--- config.mk ---
export PLATFORM = asap7
export DESIGN_NAME = fifo_512_8
export DESIGN_NICKNAME = d
export VERILOG_FILES = /design/src/rtl/fifo_512_8.sv
export SDC_FILE = /design/constraint.sdc
export NUM_CORES = 1
export LEC_CHECK = 0
export ABC_AREA = 1
export BUFFER_PORTS_ARGS = -buffer_cell BUFx2_ASAP7_75t_R
export CORE_AREA = 1 1 47.2 47.4
export CORNER = TC
export CTS_CLUSTER_DIAMETER = 50
export DETAILED_ROUTE_END_ITERATION = 10
export DIE_AREA = 0 0 48.2 48.4
export SYNTH_ARGS = -nofsm -noshare
export SYNTH_HDL_FRONTEND = slang
export SYNTH_SLANG_ARGS = --single-unit
--- constraint.sdc ---
# times in ps, capacitances in fF
create_clock -name wr_clk -period 820 [get_ports wr_clk]
set_clock_uncertainty 5 [all_clocks]
set_input_delay 123 -clock wr_clk [delete_from_list [all_inputs] [get_ports wr_clk]]
set_output_delay 123 -clock wr_clk [all_outputs]
set_load 0.5 [all_outputs]
--- src/rtl/fifo_512_8.sv ---
`default_nettype none
// ============================================================================
//  Module   : fifo_512_8
//  Purpose  : Two-entry 512-bit word buffer unpacked to a FWFT byte stream.
//             Optional per-word byte length under macro FIFO_512_8_LEN_EN.
//  Revision : 1.0  initial release
// ============================================================================
module fifo_512_8 (
    input  logic         rst,
    input  logic         wr_clk,
    input  logic [511:0] din,
`ifdef FIFO_512_8_LEN_EN
    input  logic [6:0]   din_len,
`endif
    input  logic         wr_en,
    input  logic         rd_en,
    output logic         full,
    output logic         empty,
    output logic [7:0]   dout
);

    logic [511:0] mem_q [2];
    logic         head_q, head_d;
    logic         tail_q, tail_d;
    logic [1:0]   count_q, count_d;
    logic [5:0]   idx_q, idx_d;

    logic         w_wr;
    logic         w_rd;
    logic         w_last;
    logic         w_pop;
    logic [511:0] w_head_word;
    logic [8:0]   w_bit_ofs;

    assign full  = (count_q == 2'd2);
    assign empty = (count_q == 2'd0);

    assign w_wr = wr_en & ~full;
    assign w_rd = rd_en & ~empty;

`ifdef FIFO_512_8_LEN_EN
    logic [6:0] len_q [2];
    logic [6:0] w_len_norm;

    assign w_len_norm = ((din_len == 7'd0) || (din_len > 7'd64)) ? 7'd64 : din_len;
    assign w_last     = ({1'b0, idx_q} == (len_q[head_q] - 7'd1));

    always_ff @(posedge wr_clk) begin
        if (w_wr) begin
            len_q[tail_q] <= w_len_norm;
        end
    end
`else
    assign w_last = (idx_q == 6'd63);
`endif

    assign w_pop = w_rd & w_last;

    // Payload needs no reset: it is only observed while count is non-zero.
    always_ff @(posedge wr_clk) begin
        if (w_wr) begin
            mem_q[tail_q] <= din;
        end
    end

    always_comb begin
        head_d  = head_q;
        tail_d  = tail_q;
        idx_d   = idx_q;
        count_d = count_q + {1'b0, w_wr} - {1'b0, w_pop};
        if (w_wr) begin
            tail_d = ~tail_q;
        end
        if (w_pop) begin
            head_d = ~head_q;
            idx_d  = 6'd0;
        end else if (w_rd) begin
            idx_d  = idx_q + 6'd1;
        end
    end

    always_ff @(posedge wr_clk or posedge rst) begin
        if (rst) begin
            head_q  <= 1'b0;
            tail_q  <= 1'b0;
            count_q <= 2'd0;
            idx_q   <= 6'd0;
        end else begin
            head_q  <= head_d;
            tail_q  <= tail_d;
            count_q <= count_d;
            idx_q   <= idx_d;
        end
    end

    // Lane index counts down from the MSB (64*(7-lane) == 64*~lane); byte within lane counts up.
    assign w_head_word = mem_q[head_q];
    assign w_bit_ofs   = {~idx_q[5:3], idx_q[2:0], 3'b000};
    assign dout        = empty ? 8'd0 : w_head_word[w_bit_ofs +: 8];

endmodule
`default_nettype wire
==> flow_metrics.tcl <==
set metrics [dict create \
    p_total_mw 9.352 \
    port_buffers 525 \
    tightest_slew_ps 339.2 \
    syn_inst 5841 \
    syn_area_sq_um 742.9 \
    dr_total_vias 48480 \
    synth_simple_gate_area_share_pct 22.20 \
    synthTopCellsByArea "DFFHQNx1 40%, NOR2x1 13%, AO21x1 12%, AOI21x1 11%, OR2x2 4.9%" \
    yosysWarnings 1 \
    io_pins 526 \
    slowest_delay_ps 119 \
    synth-xor-area-share_pct 0.1747 \
    fp.dieH_um 48.40 \
    path_max_fanout 82 \
    antenna_left 0 \
    grt_setup_unrepaired "no" \
    cts_resized 0 \
    synth_compound_area_share_pct 29.22 \
    period_needed_ps 735.4 \
    final_nets 6577 \
    hold_violations 0 \
    cp_cell_sequence "BUFx6f, OR2x2, AOI21x1, NAND2x1, AOI21x1, OAI21x1, AOI21x1, OAI21x1, AOI21x1, BUFx2" \
    required_ps 692 \
    finalSetupViolations 0 \
    clk_latency_ps 98 \
    post-route-period-util_pct 89.68 \
    post-cts-setup-buffers 0 \
    drtIter0Drc 953 \
    status "finished, violations left" \
    cts.path.max_buffers 3 \
    r2r_setup_slack_ps 334 \
    fp-row-count 171 \
    routed_via_density 7.416 \
    grt_pass1_vias 43891 \
    seq_area_sq_um 302.4 \
    area_growth_pct 7.319 \
    drc 0 \
    dr.pass1.iters 5 \
    crit_path_top_delay_cell "DFFASRHQNx1" \
    layout-drive-gt1-share_pct 21.49 \
    netlist.area_leader.share_pct 40.19 \
    core_area_sq_um 2132 \
    ys_seq_elements 1034 \
    yosys.area_share.adder_pct 0 \
    wl_m2_um 7885 \
    dr_wl_m3_um 8779 \
    dieArea_sq_um 2333 \
    diodes 0 \
    die_w_um 48.20 \
    multiInputGateArea_sq_um 383.2 \
    synth_comb_area_leader "compound AO/OA/AOI/OAI gates" \
    power_density_nw_per_um2 11730 \
    violations "max-slew violations" \
    finalSetupTns_ps 0 \
    endpoint_kind "output port" \
    p_leak_nw 625.3 \
    grt_max_degree 121 \
    wl_m4_um 1659 \
    initial_core_util_pct 34.85 \
    fillers 10144 \
    maxSlewViolCount 62 \
    worstSetupStartpointType "register" \
    worst_path_most_repeated_cell "AOI21x1" \
    yosysSeqAreaShare_pct 40.70 \
    critPathKind "reg -> out" \
    ir_drop_mv 4.293 \
    cp.arrival_ps 607 \
    grt_pass1_wl_um 27470 \
    drv_cap 0 \
    place_congestion 0.5594 \
    cts-root-buf "BUFx16f" \
    wirelength_um 19020 \
    overflow 0 \
    slew_headroom_pct -6.008 \
    critical_path.top_delay_family "compound AO/OA/AOI/OAI gates" \
    dpl.hpwl_um 13310 \
    top_layer "M5" \
    synth_area_leader_cell "DFFHQNx1" \
    ys_types 27 \
    max_freq_mhz 1360 \
    cts_buffers 59 \
    avgSynthCellArea_sq_um 0.1272 \
    cts_sinks 1034 \
    h-tree-depth 2 \
    hold_path_class "in -> reg" \
    cts.clk_slew.worst_paths_ps 18 \
    cts_tree "built" \
    cts_hold_buf 0 \
    wl_per_cell_um 2.910 \
    grt_usage_pct 9.602 \
    critPathBufInv 2 \
]
[cell usage in the layout, fill, tap and decap left out, drive strengths merged]
master     instances
NAND2            380
OA21             158
AND3               1
AO21            1026
OAI21            225
CKINVDC            2
DFFASRHQN         10
NOR2            1073
OR2              419
BUF              702
XOR2               8
NAND3              2
AND5               1
AOI21            728
AND2               5
TIEHI             10
DFFHQN          1024
INV              335
[per-layer routing]
layer	vias up	track usage, %
M4	382	3.080
M2	26663	22.88
M5	0	2.178
M3	2075	18.79
M6	0	0
M1	19360	-
M7	-	0
[cell type report]
cell class / count / share of cell area, %
tap: 428 / 1.565
clock buffer: 96 / 4.186
sequential: 1034 / 37.93
timing repair buffer: 606 / 6.157
inverter: 324 / 1.838
multi-input combinational: 4026 / 48.07
tie: 10 / 0.05486
clock inverter: 13 / 0.2012
[flip-flops by register name (all words and copies together), names as in the netlist]
| name | count |
|---|---|
| head_q | 1 |
| count_q | 2 |
| idx_q | 6 |
| tail_q | 1 |
| mem_q | 1024 |
[cells by family (layout without fill, tap and decap cells)]
group | count (synthesis) | after routing
xor gates and xnor gates | 8 | 8
AOI/OAI and AO/OA | 2137 | 2137
and+or+nand+nor | 1881 | 1881
buffers and inverters | 780 | 1039
other | 1 | 10
DFF | 1034 | 1034
[per-stage QoR]
stage	utilization, %	setup WS (ps)	cell area, sq um	hold slack (ps)	cells
6_report	37.40	84.62	797.3	37.43	6537
5_1_grt	37.40	66.07	797.3	28.65	6537
4_1_cts	37.40	86.13	797.3	19.45	6537
3_5_place_dp	35.76	207.0	762.3	65.11	6428
3_3_place_gp	35.76	201.8	762.3	65.12	6428
2_1_floorplan	-	430.8	743.3	63.31	5850
[Yosys cell counts]
library cell / count
BUFx4f: 35
INVx2: 4
INVx4: 1
INVx1: 318
AO21x1: 1026
AND2x2: 5
BUFx12f: 15
AND5x2: 1
DFFASRHQNx1: 10
OAI21x1: 225
NOR2x1: 1073
AND3x1: 1
NAND3x1: 2
BUFx3: 165
BUFx5: 14
BUFx2: 189
OA21x2: 158
AOI21x1: 728
XOR2x1: 1
BUFx6f: 27
INVx3: 1
XOR2x2: 7
TIEHIx1: 1
NAND2x1: 380
DFFHQNx1: 1024
OR2x2: 419
BUFx4: 11
[path summary, 6_finish.rpt]
check                                    from            end  cells after the start
worst max-delay path                   head_q        dout[6]                     10
worst min-delay path                 din[144]  mem_q[0][144]                      2
worst max register to register     count_q[0]  mem_q[1][222]                      6
worst min register to register  mem_q[1][165]  mem_q[1][165]                      2
max in group asynchronous                 rst         tail_q                      2
min in group asynchronous                 rst     count_q[0]                      2
[worst reg2reg max path: stages, from the launching register on]
cell and delay [ps]:
DFFASRHQNx1 75, INVx2 20, OA21x2 35, AND2x2 95
BUFx6f 77, NOR2x1 138, AO21x1 30
[power by group]
group	internal (mW)	leakage [nW]	total, mW	switching [mW]
clock network	0.911	54.8	1.47	0.556
registers	2.91	237	3.45	0.537
logic	1.99	333	4.43	2.44
Note: power is estimated with default switching activity, not from simulation.
